===== config.mk =====
export PLATFORM = asap7
export DESIGN_NAME = blink_rtc_int
export DESIGN_NICKNAME = d
export VERILOG_FILES = /design/src/rtl/blink_rtc_int.sv
export SDC_FILE = /design/constraint.sdc
export NUM_CORES = 1
export LEC_CHECK = 0
export BUFFER_PORTS_ARGS = -buffer_cell BUFx2_ASAP7_75t_R
export CAP_MARGIN = 20
export CORE_MARGIN = 0.75
export CORE_UTILIZATION = 60
export CORNER = WC
export DETAILED_ROUTE_END_ITERATION = 16
export PLACE_DENSITY_LB_ADDON = 0.3
export SYNTH_ARGS = -nofsm -noshare
export SYNTH_HDL_FRONTEND = slang
export SYNTH_SLANG_ARGS = --single-unit

===== constraint.sdc =====
# times in ps, capacitances in fF
create_clock -name mck -period 870 [get_ports mck]
set_input_delay 174 -clock mck [delete_from_list [all_inputs] [get_ports mck]]
set_output_delay 174 -clock mck [all_outputs]
set_load 1 [all_outputs]

===== src/rtl/blink_rtc_int.sv =====
// ---------------------------------------------------------------------------
// blink_rtc_int -- 5 ms tick real-time clock with status/mask interrupt.
//
// A prescaler (tck) divides mck down to a 5 ms tick. Ticks feed a cascade of
// counters: tim0 (ticks per second), tim1 (seconds per minute) and timm
// (free-running minute count, modulo 2^TM_W). Tick, second and minute events
// set sticky status bits tsta[2:0]. They are acknowledged by writing 0xB4 and
// masked by tmk (0xB5). int_n is low while any unmasked status bit is set.
//
// Optional feature: define BLINK_RTC_SNAPSHOT_EN to add a shadow register.
// A read of 0xD0 captures tim1/timm so that 0xD1..0xD4 return a coherent
// time. Without the macro, 0xD1..0xD4 read the live counters.
//
// Ports:
//   mck       in   master clock (all state on rising edge)
//   rin       in   asynchronous active-high reset
//   io_wr     in   single-cycle IO write strobe
//   io_rd     in   single-cycle IO read strobe
//   io_addr   in   [7:0] IO port address
//   io_wdata  in   [7:0] write data
//   io_rdata  out  [7:0] registered read data
//   rtc_hold  in   level; holds tick/time counters at zero
//   int_n     out  active-low interrupt request
//   tick      out  one-cycle pulse per 5 ms tick
// ---------------------------------------------------------------------------
module blink_rtc_int #(
    parameter int TCK_DIV = 49152,
    parameter int T0_MAX  = 199,
    parameter int T1_MAX  = 59,
    parameter int TM_W    = 21
) (
    input  logic       mck,
    input  logic       rin,
    input  logic       io_wr,
    input  logic       io_rd,
    input  logic [7:0] io_addr,
    input  logic [7:0] io_wdata,
    output logic [7:0] io_rdata,
    input  logic       rtc_hold,
    output logic       int_n,
    output logic       tick
);

    localparam logic [15:0] TCK_LAST = 16'(TCK_DIV - 1);
    localparam logic [7:0]  T0_LAST  = 8'(T0_MAX);
    localparam logic [5:0]  T1_LAST  = 6'(T1_MAX);

    localparam logic [7:0] A_TACK = 8'hB4;
    localparam logic [7:0] A_TMK  = 8'hB5;
    localparam logic [7:0] A_TIM0 = 8'hD0;
    localparam logic [7:0] A_TIM1 = 8'hD1;
    localparam logic [7:0] A_TM0  = 8'hD2;
    localparam logic [7:0] A_TM1  = 8'hD3;
    localparam logic [7:0] A_TM2  = 8'hD4;

    logic [15:0]     tck;
    logic [7:0]      tim0;
    logic [5:0]      tim1;
    logic [TM_W-1:0] timm;
    logic [2:0]      tsta;
    logic [2:0]      tmk;

    logic            tck_wrap;
    logic            sec_ev;
    logic            min_ev;
    logic [2:0]      tack_clr;
    logic [5:0]      rd_tim1;
    logic [TM_W-1:0] rd_timm;
    logic [23:0]     rd_timm24;

    // Events are suppressed entirely while held; the cascade is combinational
    // so tick, sec and min all fire on the same edge.
    assign tck_wrap = (tck == TCK_LAST) && !rtc_hold;
    assign sec_ev   = tck_wrap && (tim0 == T0_LAST);
    assign min_ev   = sec_ev && (tim1 == T1_LAST);
    assign tack_clr = (io_wr && io_addr == A_TACK) ? io_wdata[2:0] : 3'b000;

    assign int_n = ~|(tsta & tmk);

    // Only the low three write-data bits are architecturally meaningful.
    logic unused_wdata;
    assign unused_wdata = ^io_wdata[7:3];

    // Prescaler and time counters
    always_ff @(posedge mck or posedge rin) begin
        if (rin) begin
            tck  <= '0;
            tim0 <= '0;
            tim1 <= '0;
            timm <= '0;
            tick <= 1'b0;
        end else if (rtc_hold) begin
            tck  <= '0;
            tim0 <= '0;
            tim1 <= '0;
            timm <= '0;
            tick <= 1'b0;
        end else begin
            tick <= tck_wrap;
            if (tck_wrap) begin
                tck  <= '0;
                tim0 <= (tim0 == T0_LAST) ? 8'd0 : tim0 + 8'd1;
                if (sec_ev)
                    tim1 <= (tim1 == T1_LAST) ? 6'd0 : tim1 + 6'd1;
                if (min_ev)
                    timm <= timm + 1'b1;
            end else begin
                tck <= tck + 16'd1;
            end
        end
    end

    // Status and mask. Set has priority over a same-cycle acknowledge.
    always_ff @(posedge mck or posedge rin) begin
        if (rin) begin
            tsta <= '0;
            tmk  <= '0;
        end else begin
            tsta <= (tsta & ~tack_clr) | {min_ev, sec_ev, tck_wrap};
            if (io_wr && io_addr == A_TMK)
                tmk <= io_wdata[2:0];
        end
    end

`ifdef BLINK_RTC_SNAPSHOT_EN
    logic [5:0]      shd_tim1;
    logic [TM_W-1:0] shd_timm;

    always_ff @(posedge mck or posedge rin) begin
        if (rin) begin
            shd_tim1 <= '0;
            shd_timm <= '0;
        end else if (io_rd && io_addr == A_TIM0) begin
            shd_tim1 <= tim1;
            shd_timm <= timm;
        end
    end

    assign rd_tim1 = shd_tim1;
    assign rd_timm = shd_timm;
`else
    assign rd_tim1 = tim1;
    assign rd_timm = timm;
`endif

    // Zero-extend so bits at or above TM_W read back as 0.
    assign rd_timm24 = 24'(rd_timm);

    // Read port: reflects state before the current edge, so a simultaneous
    // write/acknowledge is not visible in the returned data.
    always_ff @(posedge mck or posedge rin) begin
        if (rin) begin
            io_rdata <= '0;
        end else if (io_rd) begin
            case (io_addr)
                A_TMK:   io_rdata <= {5'b0, tsta};
                A_TIM0:  io_rdata <= tim0;
                A_TIM1:  io_rdata <= {2'b0, rd_tim1};
                A_TM0:   io_rdata <= rd_timm24[7:0];
                A_TM1:   io_rdata <= rd_timm24[15:8];
                A_TM2:   io_rdata <= rd_timm24[23:16];
                default: io_rdata <= io_rdata;
            endcase
        end
    end

endmodule


=== Word level (Yosys, flattened, before mapping) ===
Cells that the tools add are included.

* Flip-flop bits (word level): 66
* Output and inout port bits: 10

* Muxes and demuxes: 15
* Bitwise operators: 4
* Equality and inequality tests: 10
* Add/sub/neg operators: 4
* Reductions and logical operators: 15

{| class="wikitable"
|+ Operators by type and width
! kind !! count
|-
| $eq A8 B8 Y1 const B || 8
|-
| $mux W21 || 3
|-
| $pmux W8 S6 || 1
|-
| $mux W16 || 2
|-
| $mux W6 || 4
|-
| $mux W8 || 3
|-
| $add A21 B1 Y21 const B || 1
|-
| $add A16 B1 Y16 const B || 1
|-
| $eq A16 B16 Y1 const B || 1
|-
| $add A8 B1 Y8 const B || 1
|-
| $add A6 B1 Y6 const B || 1
|-
| $and A3 B3 Y3 || 2
|-
| $eq A6 B6 Y1 const B || 1
|-
| $reduce_and A2 Y1 || 3
|-
| $reduce_bool A2 Y1 || 3
|-
| $reduce_bool A6 Y1 || 1
|-
| $logic_and A1 B1 Y1 || 5
|-
| $mux W3 || 1
|-
| $not A3 Y3 || 1
|-
| $or A3 B3 Y3 || 1
|-
| $reduce_or A3 Y1 || 1
|-
| $logic_not A1 Y1 || 2
|-
| $mux W1 || 1
|}

=== Longest topological paths before layout ===
Gate-level depths: netlist of the first run.

* Depth in word-level cells: 7
* Gate-level depth with buffers: 8
* Mapped depth without buffers: 6

=== Worst setup path before layout of the first run ===
Ideal clock, no wire load.

* Kind: reg2reg
* From: register tim0[0]
* To: register timm[13], in the netlist rd_timm[13]
* Cell stages (with the launch flop): 9
* Setup slack: 331.5 ps
* Required time: 830.6 ps
* Arrival time: 499.0 ps
* Period minus slack after synthesis: 538.5 ps
* Path buffers: 3
* Cell sequence: DFFASRHQNx1 > OR3x1 > OR5x1 > BUFx6f > OR5x1 > BUFx6f > BUFx12f > OR4x1 > OAI21x1

* Cells in the longest elaborated chain, start to end: 5

{| class="wikitable"
|+ Ends and longest elaborated chain
! what !! RTL line !! RTL
|-
| from (decl) || 57 || <nowiki>logic [7:0] tim0;</nowiki>
|-
| from (signal assigned) || 102 || <nowiki>tim0 <= (tim0 == T0_LAST) ? 8'd0 : tim0 + 8'd1;</nowiki>
|-
| $eq A8 B8 Y1 || 74 || <nowiki>assign sec_ev = tck_wrap && (tim0 == T0_LAST);</nowiki>
|-
| $logic_and A1 B1 Y1 || 74 ||
|-
| $logic_and A1 B1 Y1 || 75 || <nowiki>assign min_ev = sec_ev && (tim1 == T1_LAST);</nowiki>
|-
| $reduce_bool A2 Y1 (no source line) || -- ||
|-
| $reduce_and A2 Y1 (no source line) || -- ||
|-
| to (signal assigned) || 106 || <nowiki>timm <= timm + 1'b1;</nowiki>
|-
| to (decl) || 59 || <nowiki>logic [TM_W-1:0] timm;</nowiki>
|}

No other way between the ends.
A chain may end at the register's enable or synchronous reset.

=== Worst setup path after layout of the first run ===
* From: register tim0[0]
* To: register timm[12], in the netlist rd_timm[12]

The elaborated chain is that of the path after synthesis.

==> results.tsv, run 1 <==
stage	metric	value	unit
clock_network	H-tree levels	3	
logic_synthesis	dominant cell type by area after synthesis	DFFASRHQNx1	
logic_synthesis	Synth Instances	434	
cells_and_area	Multi-input gate area	30.1	sq um
floorplanning	die height	11.5	um
sta	Max-Slew Margin vs Limit	29.0	%
placed_design	post-DP HPWL	832	um
global_route	total track usage	10.5	%
logic_synthesis	Compound-Gate Fraction of Synth Area	21.2	%
placed_design	placed instance area	64.6	sq um
route	Avg WL per Cell	1.91	um
sta	Worst Tran Pin Value	227	ps
floorplanning	IO Count	31	
clock_network	root buf cell	BUFx2	
clock_network	total CTS buffers	9	
floorplanning	Starting Density	62.0	%
global_route	first-pass GRT wire length	1840	um
logic_synthesis	Synth area leaders	DFFASRHQNx1 (42%), OR3x1 (4.7%), OA211x2 (4.3%)	
global_route	largest net degree at the start of global routing	42	
global_route	total global routing overflow	0	
route	1st-iter DRT viols	94	
outcome	status	completed	
sta	FMAX	1.60	GHz
placed_design	GP Congestion	0.573	
route	# DRC	0	
route	iteration count of the initial detailed-routing pass	4	
floorplanning	core box area	97.1	sq um
power	Power Density	1630	mW/mm^2
logic_synthesis	#FFs+latches synth	66	
floorplanning	Die ar.	133	sq um
critical_path	kind of end point of the critical path	flop	
hold_path	Worst Hold Class	flop to flop	
clock_network	setup bufs post-CTS	0	
critical_path	CP Data Arrival Time	694	ps
cells_and_area	most frequent cells in the layout	DFFASRHQNx1 (66), TIEHIx1 (66), INVx1 (55)	
critical_path	slowest CP cell	OR5x1	
clock_network	CTS resizes	0	
cells_and_area	fraction of layout cells with a size suffix above 1	25.4	%
cells_and_area	n_diodes	0	
cells_and_area	Storage cell area	25.0	sq um
clock_network	CTS tree	built	
sta	Slew Viols, Final	0	
cells_and_area	Fill cells	496	
critical_path	WP buf/inv	0	
sta	final setup TNS	0	ps
sta	clk_skew	9.67	ps
logic_synthesis	Adder-Cell Fraction of Synth Area	0	%
cells_and_area	design area	66.0	sq um
sta	min Tclk post-route	627	ps
cells_and_area	layout net count	532	
logic_synthesis	Seq/Total Area, Yosys	41.6	%
placed_design	input/output buffers	25	
critical_path	Critical Path RT	938	ps
power	VDD IR max	835	uV
critical_path	startpoint types	flop	
route	final wirelength	1130	um
critical_path	max incr delay on CP	163	ps
sta	Final setup viols	0	
logic_synthesis	synthesized area per cell	0.139	sq um
floorplanning	row count	36	
logic_synthesis	largest family of logic cells by synthesized area	simple AND/OR/NAND/NOR gates	
critical_path	crit path cell chain	OR3x1 > OR5x1 > OR5x1 > OR5x1 > AOI21x1	
logic_synthesis	Synth async-reset ratio	100	%
logic_synthesis	Yosys cell types	40	
critical_path	CP delay by family, top	simple AND/OR/NAND/NOR gates	
clock_network	# clock sinks	66	
route	remaining antenna violation count	0	
clock_network	worst skew pair latency	99	ps
logic_synthesis	XOR/XNOR Fraction of Synth Area	2.13	%
job	max_cap viols	0	
cells_and_area	layout overhead on the synthesized area	9.76	%
critical_path	CP max FO	19	
sta	final hold violations	0	
sta	unrepaired setup endpoints after global routing	false	
clock_network	Clock transition at path regs	56	ps
logic_synthesis	Post-Syn Area	60.2	sq um
cells_and_area	Util after Layout	68.0	%
logic_synthesis	Yosys warnings	1	
logic_synthesis	Synth top area share	41.6	%
floorplanning	Chip Width	11.5	um
critical_path	critical path type	flop to flop	
global_route	vias in the first global route	3817	
clock_network	Max clock buf depth	2	
sta	final worst path period share	72.0	%
critical_path	cell mode on critical path	OR5x1	
route	overall via count from detail_route	4340	
logic_synthesis	Simple-Gate Fraction of Synth Area	26.7	%
logic_synthesis	Synth Flop Type	DFFASRHQNx1	
route	Vias/cell	7.38	
power	Leakage	653	nW
clock_network	hold buffer count at cts	0	
==> worst register-to-register path: stages (launching register included) <==
cell and delay, ps:
DFFASRHQNx1 138, OR3x1 63, OR5x1 113, OR5x1 164, OR5x1 97, AOI21x1 22
==> path summary, 6_finish.rpt <==
check | cells after the start | start | slack, ps | end
worst min-delay path | 1 | rd_timm[12]$_DFFE_PP0P_ | 92 | rd_timm[12]$_DFFE_PP0P_
worst max register to register | 5 | tim0[0]$_DFFE_PP0P_ | 243 | rd_timm[12]$_DFFE_PP0P_
min in group asynchronous | 2 | rin | 112 | tim0[4]$_DFFE_PP0P_
max in group asynchronous | 3 | rin | 570 | rd_timm[10]$_DFFE_PP0P_
worst max-delay path | 5 | tim0[0]$_DFFE_PP0P_ | 243 | rd_timm[12]$_DFFE_PP0P_
worst min register to register | 1 | rd_timm[12]$_DFFE_PP0P_ | 92 | rd_timm[12]$_DFFE_PP0P_
==> per-layer routing <==
metal  GRT usage (%)  routed length (um)
M4              2.54                 126
M2              25.4                 405
M3              21.7                 578
M7                 0                   0
M6                 0                   0
M5              1.89                  15
==> where the power goes <==
group          switching (W)  total (W)  leakage, nW  internal [W]
sequential        0.00000157  0.0000474          130     0.0000457
combinational     0.00000953  0.0000166          501    0.00000654
clock              0.0000269  0.0000437         22.5     0.0000168
==> cell families after synthesis <==
| group | Yosys count |
|---|---|
| buffers and inverters | 83 |
| other | 1 |
| AO/OA/AOI/OAI | 109 |
| AND/OR/NAND/NOR | 167 |
| flip-flops | 66 |
| XOR/XNOR | 8 |
==> stage by stage <==
step           hold WS [ps]  total power [W]  std cells  setup slack (ps)
2_1_floorplan          86.6        0.0000611        499               332
3_3_place_gp           90.2        0.0000651        572               250
3_5_place_dp           93.0        0.0000653        572               246
4_1_cts                91.4         0.000108        588               244
5_1_grt                90.7         0.000112        588               225
6_report               91.7         0.000108        588               243
==> registers in the layout (all words and copies together) (netlist names) <==
| register | cells |
|---|---|
| tsta | 3 |
| tck | 16 |
| rd_tim1 | 6 |
| io_rdata | 8 |
| tick | 1 |
| rd_timm | 21 |
| tim0 | 8 |
| tmk | 3 |
==> cell usage after synthesis, drive strengths merged (2+ instances only) <==
library cell,instances
AO31,4
OA21,15
AO22,3
OR5,10
AOI21,8
OA31,2
AND4,2
BUF,26
NOR3,7
AO33,3
OR4,20
OA211,22
AND5,6
OR3,32
AO32,3
OAI21,19
AND3,29
INV,57
XNOR2,4
XOR2,4
OR2,7
DFFASRHQN,66
NOR2,12
AO21,26
NAND2,26
AOI211,2
AND2,16
==> layout make-up <==
type | count | share of cell area [%]
Multi-Input combinational cell | 284 | 45.5
Sequential cell | 66 | 37.9
Tie cell | 66 | 4.37
Inverter | 57 | 3.84
Tap cell | 72 | 3.18
Timing Repair Buffer | 27 | 2.98
Clock buffer | 11 | 1.52
Clock inverter | 5 | 0.684
(Power assumes the default switching activity.)
==> run 2: changes to the inputs <==
clock period = 580 ps   (was 870 ps; I/O delays follow)
==> run 2 against run 1 <==
Clock power rose by 54%. Largest cell class unchanged. Critical path type unchanged. Global-route usage rose by 0.15 points. Largest power group unchanged. Via count rose by 3.2%. Register-to-register slack got worse by 220 ps. Clock skew rose by 1.8 ps. Flip-flop and latch count did not move. Non-clock buffer count rose by 18. Highest routed layer unchanged. Sequential power rose by 49%.
==> results.tsv, run 2 (synthesis results as in run 1) <==
stage	metric	value	unit
clock_network	# clock sinks	66	
route	Vias/cell	7.39	
power	clock power share	41.2	%
power	sw frac	35.5	%
cells_and_area	max FFs per register	21	
placed_design	GP Congestion	0.582	
power	part of the power in combinational logic	15.7	%
route	M3 wire length	605	um
power	Power Density	2430	mW/mm^2
sta	FMAX	1.80	GHz
route	# DRC	0	
clock_network	CTS tree	built	
critical_path	max incr delay on CP	117	ps
route	overall via count from detail_route	4477	
sta	unrepaired setup endpoints after global routing	false	
critical_path	cell mode on critical path	OR5x1	
placed_design	input/output buffers	25	
power	Seq pwr share	43.1	%
sta	clk_skew	11.5	ps
placed_design	DP Worst Slack	33.0	ps
sta	min Tclk post-route	555	ps
sta	final setup TNS	0	ps
critical_path	CP Data Arrival Time	629	ps
floorplanning	row count	36	
sta	Max-Slew Margin vs Limit	27.1	%
power	switching power	0.0000581	W
outcome	status	completed	
route	final wirelength	1150	um
sta	Final setup viols	0	
critical_path	CP max FO	11	
critical_path	critical path type	flop to flop	
cells_and_area	most frequent cells in the layout	DFFASRHQNx1 (66), TIEHIx1 (66), INVx1 (55)	
job	max_cap viols	0	
floorplanning	die height	11.5	um
floorplanning	core box area	97.1	sq um
sta	Slew Viols, Final	0	
route	WL M4	115	um
global_route	total global routing overflow	0	
power	VDD IR max	1260	uV
route	1st-iter DRT viols	152	
clock_network	Max clock buf depth	2	
clock_network	CTS resizes	0	
clock_network	hold buffer count at cts	0	
power	Leakage	681	nW
sta	final hold violations	0	
sta	final worst path period share	95.7	%
clock_network	H-tree levels	3	
clock_network	worst skew pair latency	99	ps
placed_design	post-DP HPWL	870	um
floorplanning	Chip Width	11.5	um
critical_path	slowest CP cell	DFFASRHQNx1	
critical_path	startpoint types	flop	
critical_path	Critical Path RT	654	ps
sta	Worst Tran Pin Value	233	ps
global_route	largest net degree at the start of global routing	50	
global_route	first-pass GRT wire length	1870	um
route	remaining antenna violation count	0	
cells_and_area	layout net count	550	
global_route	vias in the first global route	3968	
cells_and_area	fraction of layout cells with a size suffix above 1	27.9	%
route	M2 wire length	413	um
clock_network	total CTS buffers	9	
floorplanning	IO Count	31	
route	Avg WL per Cell	1.90	um
sta	Setup WS post-layout	25.0	ps
global_route	total track usage	10.7	%
power	Int Power	0.000105	W
route	iteration count of the initial detailed-routing pass	4	
floorplanning	Starting Density	62.0	%
critical_path	kind of end point of the critical path	flop	
clock_network	setup bufs post-CTS	0	
hold_path	Worst Hold Class	input port to flop	
floorplanning	Die ar.	133	sq um
clock_network	Clock transition at path regs	58	ps
critical_path	crit path cell chain	OR5x1 > OR2x4 > OR5x1 > BUFx2 > OAI21x1 > OA211x2	
cells_and_area	n_diodes	0	
clock_network	root buf cell	BUFx2	
cells_and_area	layout overhead on the synthesized area	12.0	%
[run 2: final timing paths]
| kind | endpoint | slack (ps) | cells after the start | from |
|---|---|---|---|---|
| max | rd_timm[7]$_DFFE_PP0P_ | 25 | 6 | tck[2]$_DFF_PP0_ |
| min | tsta[0]$_DFF_PP0_ | 43 | 3 | io_wdata[0] |
| max reg2reg | rd_timm[7]$_DFFE_PP0P_ | 25 | 6 | tck[2]$_DFF_PP0_ |
| min reg2reg | rd_timm[12]$_DFFE_PP0P_ | 91 | 1 | rd_timm[12]$_DFFE_PP0P_ |
| max in group asynchronous | tck[0]$_DFF_PP0_ | 349 | 3 | rin |
| min in group asynchronous | tim0[4]$_DFFE_PP0P_ | 61 | 2 | rin |
[run 2: layout make-up]
cell class | count | area, sq um
fillers | 497 | 29.7
clock buffers | 11 | 1.04
clock inverters | 5 | 0.437
flip-flops and latches | 66 | 25.0
inverters | 57 | 2.54
tie cells | 66 | 2.89
well taps | 72 | 2.10
repair buffers | 45 | 3.30
multi-input cells | 284 | 30.1
[run 2: critical path, delay by kind of cell (launching register included)]
kind / cells / cell delay, ps
simple gates: 3 / 275
flops: 1 / 117
buf+inv: 1 / 72
compound gates: 2 / 65
[run 2: metrics by stage]
step	utilization, %	std cells	hold slack, ps	instance area [sq um]	total power, W
after detailed placement	67.9	590	92.1	65.9	0.0000983
final	69.4	606	42.8	67.4	0.000164
after global routing	69.4	606	37.4	67.4	0.000169
after CTS	69.4	606	43.5	67.4	0.000164
after floorplan	-	499	86.6	63.0	0.0000913
after global placement	67.9	590	91.2	65.9	0.0000980
[run 2: power groups by stage]
stage | Combinational (W) | Clock [W] | Sequential (W)
finish | 0.0000257 | 0.0000675 | 0.0000706
CTS | 0.0000256 | 0.0000677 | 0.0000706
detailed placement | 0.0000255 | 0 | 0.0000729
floorplan | 0.0000183 | 0 | 0.0000731
global route | 0.0000273 | 0.0000713 | 0.0000708
global placement | 0.0000252 | 0 | 0.0000728
[run 2: metal layers]
metal	global-route usage, %	vias up	part of all wire, %
M3	22.9	286	53
M7	0	-	0
M6	0	0	0
M1	-	1667	-
M5	2.29	0	1.4
M2	24.9	2504	36
M4	1.88	20	10
==> run 3: changes to the inputs <==
RECOVER_POWER = 50   (was not set)
==> run 3 against run 2 <==
The run now ends with slew limit unresolved. Routed wire length stayed put. Final cell count unchanged. Global-route usage unchanged. Clock power is essentially flat. Register-to-register slack about the same. Via count unchanged.
==> results.tsv, run 3 (synthesis results as in run 1) <==
stage	metric	value	unit
sta	Final setup viols	0	
cells_and_area	n_diodes	0	
route	# DRC	0	
global_route	first-pass GRT wire length	1870	um
floorplanning	Chip Width	11.5	um
critical_path	startpoint types	flop	
sta	final setup TNS	0	ps
clock_network	worst skew pair latency	99	ps
sta	final worst path period share	95.7	%
clock_network	# clock sinks	66	
cells_and_area	Multi-input gate area	30.1	sq um
cells_and_area	fraction of layout cells with a size suffix above 1	27.7	%
route	Vias/cell	7.39	
outcome	status	finished, violations left	
cells_and_area	design area	67.3	sq um
sta	Slew Viols, Final	50	
route	overall via count from detail_route	4477	
cells_and_area	Fill cells	498	
clock_network	setup bufs post-CTS	0	
cells_and_area	most frequent cells in the layout	DFFASRHQNx1 (66), TIEHIx1 (66), INVx1 (56)	
placed_design	input/output buffers	25	
cells_and_area	layout net count	550	
placed_design	GP Congestion	0.582	
cells_and_area	Layout Cells excl Fill	606	
floorplanning	die height	11.5	um
clock_network	Max clock buf depth	2	
sta	clk_skew	11.5	ps
critical_path	CP Data Arrival Time	629	ps
critical_path	critical path type	flop to flop	
power	Leakage	680	nW
placed_design	placed instance area	65.9	sq um
clock_network	CTS tree	built	
placed_design	post-DP HPWL	870	um
critical_path	Register-to-Register Path Depth	6	
route	final wirelength	1150	um
sta	Worst Tran Pin Value	661	ps
outcome	failing checks	slew limit	
critical_path	CP max FO	11	
sta	unrepaired setup endpoints after global routing	false	
floorplanning	Starting Density	62.0	%
floorplanning	Die ar.	133	sq um
clock_network	H-tree levels	3	
global_route	total global routing overflow	0	
cells_and_area	Storage cell area	25.0	sq um
hold_path	hold depth	3	
cells_and_area	max FFs per register	21	
route	1st-iter DRT viols	152	
route	iteration count of the initial detailed-routing pass	4	
power	VDD IR max	1260	uV
global_route	vias in the first global route	3968	
clock_network	root buf cell	BUFx2	
route	remaining antenna violation count	0	
clock_network	CTS resizes	0	
clock_network	hold buffer count at cts	0	
floorplanning	IO Count	31	
sta	Max-Slew Margin vs Limit	-107	%
power	Power Density	2430	mW/mm^2
hold_path	Worst Hold Class	input port to flop	
sta	min Tclk post-route	555	ps
floorplanning	core box area	97.1	sq um
job	max_cap viols	0	
global_route	largest net degree at the start of global routing	50	
critical_path	kind of end point of the critical path	flop	
route	Avg WL per Cell	1.90	um
cells_and_area	layout overhead on the synthesized area	11.9	%
clock_network	total CTS buffers	9	
critical_path	Critical Path RT	654	ps
sta	FMAX	1.80	GHz
clock_network	Clock transition at path regs	58	ps
sta	final hold violations	0	
global_route	total track usage	10.7	%
floorplanning	row count	36	
placed_design	placed insts	590	
## run 3: final timing paths
| kind | endpoint | slack [ps] | start |
|---|---|---|---|
| max in group asynchronous | tck[0]$_DFF_PP0_ | 97 | rin |
| hold / removal | tsta[0]$_DFF_PP0_ | 43 | io_wdata[0] |
| setup reg to reg | rd_timm[7]$_DFFE_PP0P_ | 25 | tck[2]$_DFF_PP0_ |
| min in group asynchronous | tim0[4]$_DFFE_PP0P_ | 192 | rin |
| hold reg to reg | rd_timm[12]$_DFFE_PP0P_ | 91 | rd_timm[12]$_DFFE_PP0P_ |
| setup / recovery | rd_timm[7]$_DFFE_PP0P_ | 25 | tck[2]$_DFF_PP0_ |
## run 3: report_power, final
group	leakage [nW]	internal, W	switching (W)
clock	23.1	0.0000262	0.0000413
sequential	130	0.0000686	0.00000189
combinational	527	0.0000102	0.0000149
total	680	0.000105	0.0000581
## run 3: final cells by class
class / count / area share (%)
Sequential cell: 66 / 37.2
Multi-Input combinational cell: 284 / 44.7
Timing Repair Buffer: 45 / 4.87
Clock buffer: 11 / 1.54
Clock inverter: 5 / 0.649
Inverter: 57 / 3.72
Tie cell: 66 / 4.29
Tap cell: 72 / 3.12
## run 3: layer usage
| layer | wire [um] | up-vias | GRT usage, % |
|---|---|---|---|
| M6 | 0 | 0 | 0 |
| M2 | 413 | 2504 | 24.9 |
| M7 | 0 | - | 0 |
| M4 | 115 | 20 | 1.88 |
| M1 | - | 1667 | - |
| M3 | 605 | 286 | 22.9 |
| M5 | 16 | 0 | 2.29 |
## run 3: stage by stage
stage	hold WS [ps]	setup WS, ps	total power, W	util (%)
after floorplan	86.6	41.5	0.0000913	-
final	42.8	25.0	0.000164	69.4
after CTS	43.5	29.2	0.000164	69.4
after global routing	37.4	11.9	0.000169	69.4
after detailed placement	92.1	33.0	0.0000983	67.9
after global placement	91.2	37.2	0.0000980	67.9
## run 3: critical path, cell delays in order (launching register included)
cell and delay [ps]:
DFFASRHQNx1 117, OR5x1 101, OR2x4 66, OR5x1 108, BUFx2 72, OAI21x1 24, OA211x2 41
